### config.mk
export PLATFORM = ihp-sg13g2
export DESIGN_NAME = led_mux_sequencer
export DESIGN_NICKNAME = d
export VERILOG_FILES = /design/src/rtl/ppg_pkg.sv /design/src/rtl/phase_timer.sv /design/src/rtl/led_mux_sequencer.sv
export SDC_FILE = /design/constraint.sdc
export NUM_CORES = 1
export LEC_CHECK = 0
export ABC_AREA = 1
export BUFFER_PORTS_ARGS = -buffer_cell sg13g2_buf_2
export CELL_PAD_IN_SITES_DETAIL_PLACEMENT = 1
export CELL_PAD_IN_SITES_GLOBAL_PLACEMENT = 2
export CORE_MARGIN = 20
export CORE_UTILIZATION = 33
export CTS_BUF_LIST = sg13g2_buf_8
export DETAILED_ROUTE_END_ITERATION = 16
export PLACE_DENSITY = 0.87
export SYNTH_ARGS = -nofsm -noshare
export SYNTH_HDL_FRONTEND = slang
export SYNTH_SLANG_ARGS = --single-unit
### constraint.sdc
create_clock -name clk -period 1.5 [get_ports clk]
set_clock_uncertainty 0.15 [all_clocks]
set_input_delay 0.15 -clock clk [delete_from_list [all_inputs] [get_ports clk]]
set_output_delay 0.15 -clock clk [all_outputs]
set_load 0.005 [all_outputs]
### src/rtl/ppg_pkg.sv
// ppg_pkg: shared definitions for the LED mux sequencer.
//   state_t        - sequencer FSM states
//   ADC_W/DC_W/... - front-end field widths
//   DC_RST         - DC compensation code driven out of reset / while idle
//   sat_sub        - unsigned subtract clamped at zero
//   is_rail        - true when a raw sample sits on either ADC rail
package ppg_pkg;

  localparam int ADC_W = 8;
  localparam int DC_W  = 7;
  localparam int PGA_W = 4;
  localparam int CNT_W = 8;

  localparam logic [DC_W-1:0] DC_RST = 7'd64;

  typedef enum logic [2:0] {
    IDLE,
    IR_SETTLE,
    IR_SAMPLE,
    RED_SETTLE,
    RED_SAMPLE,
    DARK,
    AMB_SAMPLE
  } state_t;

  function automatic logic [ADC_W-1:0] sat_sub(input logic [ADC_W-1:0] a,
                                               input logic [ADC_W-1:0] b);
    return (a > b) ? (a - b) : '0;
  endfunction

  function automatic logic is_rail(input logic [ADC_W-1:0] v);
    return (v == '0) || (v == '1);
  endfunction

endpackage

### src/rtl/phase_timer.sv
// phase_timer: loadable down-counter that times the settle and dark phases.
//   clk, rst_n   - clock, async active-low reset
//   i_load       - load i_load_val this edge (takes priority over counting)
//   i_load_val   - count value; interval length is i_load_val+1 cycles
//   o_done       - counter is at zero (last cycle of the interval)
module phase_timer
  import ppg_pkg::*;
(
  input  logic             clk,
  input  logic             rst_n,
  input  logic             i_load,
  input  logic [CNT_W-1:0] i_load_val,
  output logic             o_done
);

  logic [CNT_W-1:0] r_cnt;

  always_ff @(posedge clk or negedge rst_n) begin
    if (!rst_n)             r_cnt <= '0;
    else if (i_load)        r_cnt <= i_load_val;
    else if (r_cnt != '0)   r_cnt <= r_cnt - 1'b1;
  end

  assign o_done = (r_cnt == '0);

endmodule

### src/rtl/led_mux_sequencer.sv
// led_mux_sequencer: time-multiplexes IR and RED LEDs plus an ambient (dark)
// window, programs the analog front end per phase and captures one ADC sample
// per phase. Results are published together once per frame.
//   clk, rst_n                 - clock, async active-low reset
//   enable                     - run request (checked in IDLE and at frame end)
//   DC_IR/DC_RED, PGA_IR/RED   - per-channel front-end codes, latched per frame
//   ADC                        - converter result, valid every cycle
//   LED_IR, LED_RED            - LED drive enables (never both high)
//   DC_Comp, PGA_Gain          - front-end codes for the current phase
//   sample_ir/red/amb          - per-frame results
//   sample_valid               - one-cycle pulse when the results update
//   sat_ir, sat_red            - raw channel sample hit a rail
// Build option: define AMBIENT_SUB_EN to report ir/red as raw minus ambient,
// clamped at zero; otherwise raw values are reported.
module led_mux_sequencer
  import ppg_pkg::*;
#(
  parameter int SETTLE_CYC = 16,
  parameter int DARK_CYC   = 32
) (
  input  logic             clk,
  input  logic             rst_n,
  input  logic             enable,
  input  logic [DC_W-1:0]  DC_IR,
  input  logic [DC_W-1:0]  DC_RED,
  input  logic [PGA_W-1:0] PGA_IR,
  input  logic [PGA_W-1:0] PGA_RED,
  input  logic [ADC_W-1:0] ADC,
  output logic             LED_IR,
  output logic             LED_RED,
  output logic [DC_W-1:0]  DC_Comp,
  output logic [PGA_W-1:0] PGA_Gain,
  output logic [ADC_W-1:0] sample_ir,
  output logic [ADC_W-1:0] sample_red,
  output logic [ADC_W-1:0] sample_amb,
  output logic             sample_valid,
  output logic             sat_ir,
  output logic             sat_red
);

  localparam logic [CNT_W-1:0] SETTLE_LD = CNT_W'(SETTLE_CYC - 1);
  localparam logic [CNT_W-1:0] DARK_LD   = CNT_W'(DARK_CYC - 1);

  state_t r_state, w_next;

  logic [DC_W-1:0]  r_dc_ir, r_dc_red;
  logic [PGA_W-1:0] r_pga_ir, r_pga_red;
  logic [ADC_W-1:0] r_raw_ir, r_raw_red;

  logic             w_load, w_done, w_frame_start;
  logic [CNT_W-1:0] w_load_val;
  logic [ADC_W-1:0] w_out_ir, w_out_red;

  phase_timer u_timer (
    .clk        (clk),
    .rst_n      (rst_n),
    .i_load     (w_load),
    .i_load_val (w_load_val),
    .o_done     (w_done)
  );

  always_ff @(posedge clk or negedge rst_n) begin
    if (!rst_n) r_state <= IDLE;
    else        r_state <= w_next;
  end

  always_comb begin
    w_next = r_state;
    case (r_state)
      IDLE:       if (enable) w_next = IR_SETTLE;
      IR_SETTLE:  if (w_done) w_next = IR_SAMPLE;
      IR_SAMPLE:  w_next = RED_SETTLE;
      RED_SETTLE: if (w_done) w_next = RED_SAMPLE;
      RED_SAMPLE: w_next = DARK;
      DARK:       if (w_done) w_next = AMB_SAMPLE;
      AMB_SAMPLE: w_next = enable ? IR_SETTLE : IDLE;
      default:    w_next = IDLE;
    endcase
  end

  // Timer is reloaded on the edge that enters a timed phase, so the phase's
  // first cycle already sees the full count.
  always_comb begin
    w_load     = 1'b0;
    w_load_val = '0;
    if (w_next != r_state) begin
      case (w_next)
        IR_SETTLE, RED_SETTLE: begin w_load = 1'b1; w_load_val = SETTLE_LD; end
        DARK:                  begin w_load = 1'b1; w_load_val = DARK_LD;   end
        default: ;
      endcase
    end
  end

  assign w_frame_start = (w_next == IR_SETTLE) && (r_state != IR_SETTLE);

  always_ff @(posedge clk or negedge rst_n) begin
    if (!rst_n) begin
      r_dc_ir   <= '0;
      r_dc_red  <= '0;
      r_pga_ir  <= '0;
      r_pga_red <= '0;
    end else if (w_frame_start) begin
      r_dc_ir   <= DC_IR;
      r_dc_red  <= DC_RED;
      r_pga_ir  <= PGA_IR;
      r_pga_red <= PGA_RED;
    end
  end

  // Pure decode of the state register: one state at a time means at most one
  // LED, with no overlap at the IR->RED handover.
  always_comb begin
    LED_IR   = 1'b0;
    LED_RED  = 1'b0;
    DC_Comp  = DC_RST;
    PGA_Gain = '0;
    case (r_state)
      IR_SETTLE, IR_SAMPLE: begin
        LED_IR   = 1'b1;
        DC_Comp  = r_dc_ir;
        PGA_Gain = r_pga_ir;
      end
      RED_SETTLE, RED_SAMPLE: begin
        LED_RED  = 1'b1;
        DC_Comp  = r_dc_red;
        PGA_Gain = r_pga_red;
      end
      DARK, AMB_SAMPLE: begin
        DC_Comp  = r_dc_red;
        PGA_Gain = r_pga_red;
      end
      default: ;
    endcase
  end

  always_ff @(posedge clk or negedge rst_n) begin
    if (!rst_n) begin
      r_raw_ir  <= '0;
      r_raw_red <= '0;
    end else begin
      if (r_state == IR_SAMPLE)  r_raw_ir  <= ADC;
      if (r_state == RED_SAMPLE) r_raw_red <= ADC;
    end
  end

`ifdef AMBIENT_SUB_EN
  assign w_out_ir  = sat_sub(r_raw_ir,  ADC);
  assign w_out_red = sat_sub(r_raw_red, ADC);
`else
  assign w_out_ir  = r_raw_ir;
  assign w_out_red = r_raw_red;
`endif

  // Ambient is taken straight from ADC in AMB_SAMPLE so all results land on
  // the following cycle together.
  always_ff @(posedge clk or negedge rst_n) begin
    if (!rst_n) begin
      sample_ir    <= '0;
      sample_red   <= '0;
      sample_amb   <= '0;
      sat_ir       <= 1'b0;
      sat_red      <= 1'b0;
      sample_valid <= 1'b0;
    end else begin
      sample_valid <= 1'b0;
      if (r_state == AMB_SAMPLE) begin
        sample_ir    <= w_out_ir;
        sample_red   <= w_out_red;
        sample_amb   <= ADC;
        sat_ir       <= is_rail(r_raw_ir);
        sat_red      <= is_rail(r_raw_red);
        sample_valid <= 1'b1;
      end
    end
  end

endmodule

==> results of run 1 <==
[placed cells by master (no fill, tap or decap), types with 21 or more instances in the layout]
master,instances
nand2_2,41
nand3_1,27
nand2_1,44
o21ai_1,32
buf_1,45
inv_1,43
dlygate4sd3_1,30
a21oi_1,21
buf_8,28
buf_2,84
dfrbpq_1,71
nor2_1,22
[what timing repair did]
action	4_1_cts	5_1_grt
gates resized for setup	19	45
hold endpoints to repair	44	0
hold buffers	30	0
pin swaps	4	14
setup buffers	7	16
setup endpoints to repair	16	33
[power by group through the flow]
stage	Sequential, mW	Clock [mW]	Combinational, mW
2_1_floorplan	2.77	0	0.0176
3_3_place_gp	2.77	0	0.0951
3_5_place_dp	2.77	0	0.0972
4_1_cts	2.74	1.42	0.145
5_1_grt	2.74	1.49	0.158
6_report	2.75	1.39	0.145
[logic make-up (layout without fill, tap and decap cells)]
| logic type | Yosys count | in the layout |
|---|---|---|
| AO/OA/AOI/OAI | 56 | 56 |
| XOR/XNOR | 2 | 2 |
| buffers and inverters | 59 | 239 |
| flip-flops | 76 | 76 |
| multiplexers | 8 | 8 |
| AND/OR/NAND/NOR | 161 | 161 |
[cell usage after synthesis (all sizes together)]
library cell / instances / area [um2]
nor2: 32 / 250
a21oi: 21 / 191
xnor2: 1 / 14.5
a22oi: 3 / 32.5
nor4: 9 / 109
nor3: 4 / 43.5
nand2b: 1 / 9.07
nand3: 27 / 245
dfrbpq: 76 / 3720
nand2: 85 / 697
nor2b: 2 / 21.8
mux2: 8 / 145
inv: 44 / 240
buf: 15 / 149
or2: 1 / 9.07
o21ai: 32 / 290
xor2: 1 / 14.5
[state kept, by name, indices dropped and copies added, names as in the netlist]
| name | count |
|---|---|
| r_dc_ir | 7 |
| r_dc_red | 7 |
| r_pga_ir | 4 |
| r_pga_red | 4 |
| r_raw_ir | 8 |
| r_raw_red | 8 |
| r_state | 3 |
| sample_amb | 8 |
| sample_ir | 8 |
| sample_red | 8 |
| sample_valid | 1 |
| sat_ir | 1 |
| sat_red | 1 |
| u_timer.r_cnt | 8 |
[cell type report]
cell class                 count  area [um2]
sequential                    76        3730
clock inverter                 4        21.8
clock buffer                  17         401
multi-input combinational    227        2160
fill                        1244        9510
timing repair buffer         174        1960
inverter                      44         252
[per-stage QoR]
| stage | instances | setup TNS (ns) | utilization |
|---|---|---|---|
| floorplan | 362 | 0 | - |
| CTS | 526 | -0.00733 | 0.453 |
| global placement | 468 | 0 | 0.396 |
| finish | 542 | -0.419 | 0.473 |
| global route | 542 | -3.28 | 0.473 |
| detailed placement | 468 | -0.000421 | 0.396 |
[routing by layer]
metal / track usage / up-vias / wire length, um
Metal2: 0.158 / 1375 / 8250
Metal4: 0 / 4 / 112
Metal3: 0.0954 / 33 / 6200
Metal1: - / 1592 / -
Metal5: 0 / - / 9
[final timing paths]
| kind | to | slack (ns) |
|---|---|---|
| setup / recovery | r_pga_ir[3] | -0.04 |
| hold / removal | r_dc_red[1] | 0.03 |
| setup reg to reg | r_pga_ir[3] | -0.04 |
| hold reg to reg | r_pga_red[3] | 0.14 |
| max in group asynchronous | r_pga_ir[0] | 0.73 |
| min in group clk | r_pga_red[3] | 0.14 |
==> implementation parameters, run 1 <==
Parameter                              Value

Timing
  Actual slew at the worst max-slew pin    0.291 ns
  Time the final worst path needs with I/O delays and setup    1.54 ns
  Setup slack after layout    -0.0377 ns
  Tightest hold margin    0.0300 ns
  Hold Fails Final Rpt    0
  Fin crit share    1.03
  Maximum clock frequency    650 MHz
  Headroom to the max-slew limit    0.884
  Number of max-fanout violations in the final report    1
  Unrepaired setup endpoints after global routing    yes
  # setup viols final    22
  Max-slew violations    0

Die
  Die Span X    177 um
  Starting utilization of the core area    0.343
  Total die area    0.0313 mm2
  Core region area    0.0180 mm2
  IO Pins    73
  Inserted tap cell count    0
  Total number of placement rows    35
  Die span in y    177 um

Global route
  Initial antenna violation count    0
  Overflow left after global routing    0
  Pin count of the biggest net entering global routing    17
  Number of global-route vias before repair    3218
  Global-route wire length before repair    21.6 mm
  Global Route Usage Sum    0.0614

Layout
  Antenna diode count    0
  Final non-filler cell area    0.00852 mm2
  Number of nets at the end of the flow    573
  Area growth from synthesis to layout    37.9%
  Share of layout cells above drive strength 1    0.332

Clock tree
  Total number of clock tree sinks    76
  TritonCTS Buffers    17
  Clock-pin slew on the worst setup and hold paths    0.03 ns
  TritonCTS clock tree    done
  Clock latency at the later pin of the worst-skew pair    0.23 ns
  Buffer depth of the longest clock path    2
  Clk root buf    buf_8
  Depth of the CTS H-tree    4

Run status
  Violations in the final reports    fanout limit, setup timing
  Run status    finished with violations

Worst setup path
  WP depth    12
  Kind of critical path    reg2reg
  Top fanout value on the critical path    8
  Origin of the worst setup path    u_timer.r_cnt[1]
  Arr. time, crit path    1.50 ns
  Worst Path Buf+Inv    3
  Category of cells accounting for the largest share of critical-path delay    simple AND/OR/NAND/NOR gates
  Cells on worst reg2reg path    12
  R2r startpoint    u_timer.r_cnt[1]
  Type of origin of the critical path    flip-flop
  Delay of the slowest critical-path stage    0.19 ns
  Required time of the worst setup path    1.46 ns
  Standard cell with the maximum stage delay on the critical path    dfrbpq_2
  Critical Path, Cell by Cell    nor2_2, nand3_1, nor3_2, buf_2, nand3_1, nand3_1, nor2_2, nand2_2, buf_8, buf_16, nand2_2, nand2_2
  CP endpoint kind    flip-flop

Place
  Pre-CTS setup slack    -0.000421 ns
  Area after DPL    0.00715 mm2
  Post-detail-place hpwl    10.4 mm
  Port Buf Inserts    72
  Final RePlAce weighted congestion    0.550

Power
  Net load switching power    627 uW
  Static Leakage    599 nW
  Internal power    3.65 mW
  Design Power    4.28 mW
  Highest ir drop seen on vdd    9.20 mV
  Clock share of power    0.325
  Sequential Power Share    0.641
  Comb pwr share    0.034
  Power per cell area    502 mW/mm2
  Switching part of the total    0.147

Logic synthesis
  Compound-cell area share of the yosys netlist    0.0830
  Post-synthesis share of cell area spent on and, or, nand and nor gates    0.224
  Post-synthesis sequential element count    76
  Number of cells produced by synthesis    362
  Cell area after technology mapping    0.00618 mm2
  Per-instance average area after synthesis    17.1 um2
  Syn. warnings    1
  Share of the yosys chip area belonging to registers    0.602
  Library cells used by synthesis    24
  Main combinational cell family by area after synthesis    simple AND/OR/NAND/NOR gates
  Syn nets    395
  Multiplexer share of the synthesized area    0.0235
  XOR/XNOR share of the synthesized area    0.00469

Run
  Number of max-cap violations    0

Routing
  Number of detailed-route iterations in the first pass    4
  Final WL    14.6 mm
  DRC Markers    0
  Vias    3004
  Routed vias/inst    5.54
  WL per Instance    26.9 um
  Remaining number of nets flagged by the antenna check after routing    0
  1st-iter DRT viols    112

Hold path
  Class of the tightest hold or removal check    in2async
(Power assumes the default switching activity.)
==> run 2: changes to the inputs <==
Settings changed: CORE_UTILIZATION 33 to 40, PLACE_DENSITY 0.87 to 0.95.
Clock period 1.5 ns to 1.9 ns, I/O delays scaled along.
==> run 2 against run 1 <==
Effect of this change: the run ends with fanout limit unresolved; flip-flop and latch count did not move; register-to-register slack improved by 0.24 ns; die area fell by 14%; setup slack improved by 0.19 ns; sequential share of layout area rose by 3.8 points; final area fell by 8.2%; via count fell by 3.1%; global-route usage rose by 0.72 points; critical endpoint is now DC_Comp[1]; highest routed layer unchanged.
==> implementation parameters, run 2 (same netlist as run 1, synthesis figures left out) <==
Parameter                              Value

Timing
  Time the final worst path needs with I/O delays and setup    1.75 ns
  Maximum clock frequency    571 MHz
  Hold Fails Final Rpt    0 (unchanged)
  Actual slew at the worst max-slew pin    0.268 ns (-0.0229 ns)
  Tightest hold margin    0.0129 ns (-0.0170 ns)
  Unrepaired setup endpoints after global routing    no
  Headroom to the max-slew limit    0.893 (+0.00912)
  Accumulated negative setup slack    0 ns (+0.419 ns)
  Number of max-fanout violations in the final report    1 (unchanged)
  Fin crit share    0.921
  Max-slew violations    0 (unchanged)
  # setup viols final    0 (-100%)

Global route
  Overflow left after global routing    0 (unchanged)
  Pin count of the biggest net entering global routing    17 (unchanged)
  Global-route wire length before repair    20.5 mm (-5.1%)
  Number of global-route vias before repair    3064 (-4.8%)
  Initial antenna violation count    0 (unchanged)
  Global Route Usage Sum    0.0686 (+0.00719)

Routing
  Final WL    13.4 mm (-8.1%)
  Routed vias/inst    5.77 (+4.0%)
  Remaining number of nets flagged by the antenna check after routing    0 (unchanged)
  WL per Instance    26.5 um (-1.3%)
  Vias    2912 (-3.1%)
  DRC Markers    0 (unchanged)
  1st-iter DRT viols    120 (+7.1%)
  Number of detailed-route iterations in the first pass    5 (+1)

Die
  Die span in y    164 um (-7.1%)
  Inserted tap cell count    0 (unchanged)
  Core region area    0.0150 mm2 (-17%)
  Starting utilization of the core area    0.413 (+0.0699)
  Total number of placement rows    32 (-8.6%)
  IO Pins    73 (unchanged)
  Die Span X    164 um (-7.1%)
  Total die area    0.0270 mm2 (-14%)

Power
  Clock share of power    0.322 (-0.003)
  Highest ir drop seen on vdd    9.23 mV (+0.29%)
  Internal power    2.87 mW (-21%)
  Static Leakage    445 nW (-26%)
  Switching part of the total    0.144 (-0.00292)
  Comb pwr share    0.032 (-0.002)
  Power per cell area    429 mW/mm2 (-15%)
  Sequential Power Share    0.646 (+0.005)
  Net load switching power    482 uW (-23%)

Worst setup path
  Worst Path Buf+Inv    5 (+2)
  Critical Path, Cell by Cell    inv_1, nand2_1, inv_1, nand2_1, nand2_1, inv_1, o21ai_1, buf_4, nand2_1, o21ai_1, buf_2
  Standard cell with the maximum stage delay on the critical path    dfrbpq_1
  CP endpoint kind    output port
  Top fanout value on the critical path    7 (-1)
  Delay of the slowest critical-path stage    0.18 ns (about the same)
  Category of cells accounting for the largest share of critical-path delay    buffers and inverters
  Kind of critical path    reg2out
  Arr. time, crit path    1.41 ns (-0.09 ns)
  Type of origin of the critical path    flip-flop
  Required time of the worst setup path    1.56 ns (+0.10 ns)
  Most frequent CP cell    nand2_1

Layout
  Number of nets at the end of the flow    536 (-6.5%)
  Commonest non-fill, non-tap cells in the layout    dfrbpq_1 (76), buf_2 (75), nand2_1 (63)
  Share of layout cells above drive strength 1    0.244 (-0.0885)
  Non-Filler Instances    505 (-6.8%)
  Filler cells    998 (-20%)
  Area growth from synthesis to layout    26.5%
  Combined area of the multi-input logic cells    0.00207 mm2 (-4.0%)
  Antenna diode count    0 (unchanged)
  Most common cell after layout, fill and taps aside    dfrbpq_1
  Final non-filler cell area    0.00782 mm2 (-8.2%)
  FF+latch area    0.00372 mm2 (-0.24%)

Clock tree
  Total number of clock tree sinks    76 (unchanged)
  TritonCTS Buffers    17 (unchanged)
  Clock latency at the later pin of the worst-skew pair    0.22 ns (about the same)
  Depth of the CTS H-tree    4 (unchanged)
  Clock-pin slew on the worst setup and hold paths    0.03 ns (about the same)
  Buffer depth of the longest clock path    2 (unchanged)
  Clk root buf    buf_8
  TritonCTS clock tree    done

Hold path
  Class of the tightest hold or removal check    in2reg

Run
  Number of max-cap violations    0 (unchanged)

Place
  Port Buf Inserts    72 (unchanged)
  # placed instances    458 (-2.1%)
  Final RePlAce weighted congestion    0.522 (-5.1%)
  Post-detail-place hpwl    9.99 mm (-3.5%)
  Area after DPL    0.00698 mm2 (-2.4%)

Run status
  Violations in the final reports    fanout limit
  Run status    finished with violations
==> run 2: final cells by class <==
cell class                 count  area share
sequential                    76       0.476
inverter                      44      0.0306
timing repair buffer         137       0.174
clock buffer                  17      0.0513
multi-input combinational    227       0.265
clock inverter                 4     0.00278
==> run 2: path summary, 6_finish.rpt <==
path                                    endpoint          from  cells after the start  slack, ns
worst max-delay path                  DC_Comp[1]    r_state[2]                     11       0.15
worst min-delay path                 r_dc_red[5]     DC_RED[5]                      3       0.01
max in group asynchronous       u_timer.r_cnt[3]         rst_n                      3       1.08
min in group asynchronous           sample_ir[6]         rst_n                      2       0.20
worst min register to register      r_pga_red[0]  r_pga_red[0]                      2       0.14
worst max register to register       r_pga_ir[3]    r_state[2]                     12       0.20
==> run 2: power by group through the flow <==
stage	combinational, mW	clock (mW)	sequential (mW)
6_report	0.106	1.08	2.17
5_1_grt	0.115	1.17	2.17
4_1_cts	0.102	1.10	2.17
3_5_place_dp	0.0735	0	2.19
3_3_place_gp	0.0715	0	2.19
2_1_floorplan	0.0139	0	2.19
==> run 2: worst min-delay path, cell delays in order <==
cell and delay, ns:
buf_2 0.06, nand3_1 0.04, nand2_1 0.05
==> run 2: repair_timing <==
item                                    4_1_cts  5_1_grt
endpoints found under the setup margin        0        7
hold buffers                                 22        3
setup buffers                                 0        1
gates resized for setup                       0        2
endpoints found under the hold margin        23        3
==> run 2: routing by layer <==
layer	vias up	global-route usage	routed length [um]
Metal4	3	0.00170	209
Metal2	1352	0.182	7690
Metal1	1522	-	-
Metal3	35	0.100	5490
Metal5	-	0	10
==> run 2: stage by stage <==
step            util  total power, mW  worst slack, ns
4_1_cts        0.518             3.37           0.0171
2_1_floorplan      -             2.20            0.511
5_1_grt        0.522             3.45         0.000935
3_5_place_dp   0.466             2.26            0.237
3_3_place_gp   0.466             2.26            0.298
6_report       0.522             3.36            0.150
==> run 3: changes to the inputs <==
Settings changed: PLACE_DENSITY 0.95 to default, PLACE_DENSITY_LB_ADDON from default to 0.1.
==> run 3 against run 2 <==
Effect of this change: final cell count is 0.20% lower; flip-flop and latch count stayed put; core utilization is 0.097 points lower; via count is 5.1% lower; global-route usage is 0.25 points lower; setup slack better by 0.043 ns; the run still ends with fanout limit unresolved; largest cell class unchanged; highest routed layer is now Metal4.
==> implementation parameters, run 3 (same netlist as run 1, synthesis figures left out) <==
Parameter                              Value

Run status
  Run status    finished with violations
  Violations in the final reports    fanout limit

Routing
  Remaining number of nets flagged by the antenna check after routing    0 (unchanged)
  Final WL    12.5 mm (-6.8%)
  Vias    2763 (-5.1%)
  1st-iter DRT viols    63 (-48%)
  Routed vias/inst    5.48 (-4.9%)
  WL per Instance    24.8 um (-6.6%)
  Number of detailed-route iterations in the first pass    4 (-1)
  DRC Markers    0 (unchanged)

Timing
  Number of max-fanout violations in the final report    1 (unchanged)
  Fin crit share    0.899 (-0.0225)
  Time the final worst path needs with I/O delays and setup    1.71 ns (-0.0427 ns)
  Maximum clock frequency    586 MHz (+2.5%)
  Unrepaired setup endpoints after global routing    no
  # setup viols final    0 (unchanged)
  Accumulated negative setup slack    0 ns (unchanged)
  Hold Fails Final Rpt    0 (unchanged)
  Headroom to the max-slew limit    0.895 (+0.00222)
  Tightest hold margin    0.0105 ns (-0.00246 ns)
  Setup slack after layout    0.193 ns (+0.0427 ns)
  Max-slew violations    0 (unchanged)
  Actual slew at the worst max-slew pin    0.262 ns (-0.00556 ns)

Place
  Port Buf Inserts    72 (unchanged)
  Final RePlAce weighted congestion    0.513 (-1.7%)
  # placed instances    457 (-0.22%)
  Post-detail-place hpwl    9.65 mm (-3.4%)
  Area after DPL    0.00697 mm2 (about the same)
  Pre-CTS setup slack    0.254 ns (+0.0166 ns)

Layout
  Filler cells    1004 (+0.60%)
  Non-Filler Instances    504 (-0.20%)
  Combined area of the multi-input logic cells    0.00208 mm2 (+0.18%)
  Share of layout cells above drive strength 1    0.244 (+0.000483)
  Area growth from synthesis to layout    26.3%
  Commonest non-fill, non-tap cells in the layout    dfrbpq_1 (76), buf_2 (74), nand2_1 (63)
  FF+latch area    0.00372 mm2 (unchanged)
  Final non-filler cell area    0.00781 mm2 (-0.19%)
  Antenna diode count    0 (unchanged)
  Number of nets at the end of the flow    535 (-0.19%)
  Layout Utilization    0.521 (-0.000969)
  Most common cell after layout, fill and taps aside    dfrbpq_1

Die
  Die span in y    164 um (unchanged)
  Total die area    0.0270 mm2 (unchanged)
  Total number of placement rows    32 (unchanged)
  IO Pins    73 (unchanged)
  Core region area    0.0150 mm2 (unchanged)
  Die Span X    164 um (unchanged)
  Inserted tap cell count    0 (unchanged)
  Starting utilization of the core area    0.413 (unchanged)

Clock tree
  Depth of the CTS H-tree    4 (unchanged)
  Clock-pin slew on the worst setup and hold paths    0.03 ns (about the same)
  Buffer depth of the longest clock path    2 (unchanged)
  Clock latency at the later pin of the worst-skew pair    0.22 ns (about the same)
  Clk root buf    buf_8
  TritonCTS clock tree    done
  TritonCTS Buffers    17 (unchanged)
  Total number of clock tree sinks    76 (unchanged)

Worst setup path
  R2r startpoint    r_state[2]
  Top fanout value on the critical path    7 (unchanged)
  Kind of critical path    reg2out
  Arr. time, crit path    1.37 ns (-0.04 ns)
  R2R Path End    r_pga_red[0]
  Setup slack of the most critical reg-to-reg path    0.29 ns (+0.09 ns)
  Type of origin of the critical path    flip-flop
  Cells on worst reg2reg path    12 (unchanged)
  CP endpoint kind    output port
  Required time of the worst setup path    1.56 ns (about the same)

Global route
  Overflow left after global routing    0 (unchanged)
  Initial antenna violation count    0 (unchanged)
  Global-route wire length before repair    20.0 mm (-2.4%)
  Number of global-route vias before repair    3016 (-1.6%)
  Global Route Usage Sum    0.0661 (-0.00253)
  Pin count of the biggest net entering global routing    17 (unchanged)

Power
  Comb pwr share    0.030 (-0.002)
  Net load switching power    477 uW (-1.0%)
  Power per cell area    429 mW/mm2 (about the same)
  Switching part of the total    0.142 (-0.00119)
  Internal power    2.87 mW (about the same)
  Sequential Power Share    0.647 (about the same)
  Design Power    3.35 mW (-0.20%)
  Static Leakage    451 nW (+1.3%)
  Highest ir drop seen on vdd    10.2 mV (+11%)
  Clock share of power    0.323 (about the same)

Hold path
  Worst hold path stage count    3 (unchanged)
  Class of the tightest hold or removal check    in2reg
  Sink of the worst hold path    r_pga_ir[1]
  Hold path start    PGA_IR[1]

Run
  Number of max-cap violations    0 (unchanged)
## run 3: cell types whose count changed in the layout (fill, tap and decap cells not counted)
cell,change
buf_1,+1
buf_2,-1
dlygate4sd3_1,-1
nor2_1,-1
nor2_2,+1
## run 3: worst max path at each step
stage / cells past startpoint / slack (ns) / start / end
finish: 8 / 0.19 / r_state[0] / PGA_Gain[1]
global route: 11 / 0.001 / r_state[2] / DC_Comp[5]
detailed placement: 8 / 0.25 / r_state[0] / DC_Comp[5]
CTS: 7 / 0.13 / r_state[2] / PGA_Gain[1]
floorplan: 10 / 0.51 / u_timer.r_cnt[0] / r_dc_ir[6]
global placement: 8 / 0.25 / r_state[0] / DC_Comp[5]
## run 3: layout make-up
cell class,instances,share of cell area
clock inverter,4,0.00279
multi-input combinational,227,0.266
inverter,44,0.0307
timing repair buffer,136,0.172
clock buffer,17,0.0514
sequential,76,0.477
## run 3: what timing repair did
item | CTS | global route
hold buffers | 24 | 0
gates resized for setup | 0 | 1
setup buffers | 2 | 0
pin swaps | 1 | 0
cloned | 0 | 0
hold endpoints to repair | 25 | 0
setup endpoints to repair | 1 | 2
## run 3: power groups by stage
stage                     Combinational [mW]  Clock [mW]  Sequential, mW
after floorplan                       0.0139           0            2.19
after global placement                0.0723           0            2.19
after detailed placement              0.0724           0            2.19
after CTS                              0.103        1.11            2.17
after global routing                   0.112        1.18            2.17
final                                  0.102        1.08            2.17
## run 3: critical path, stage by stage, from the launching register on
cell	delay (ns)
dfrbpq_1	0.25
inv_1	0.05
nor2_1	0.13
inv_1	0.08
nor2_1	0.09
nor2_1	0.12
buf_1	0.17
o21ai_1	0.15
buf_2	0.11
## run 3: per-layer routing
layer | part of all wire | GRT usage | wire (um) | vias to the layer above
Metal3 | 0.44 | 0.103 | 5470 | 12
Metal4 | 0.0049 | 0 | 61 | 0
Metal2 | 0.56 | 0.169 | 6960 | 1237
Metal5 | 0 | 0 | 0 | -
Metal1 | - | - | - | 1514
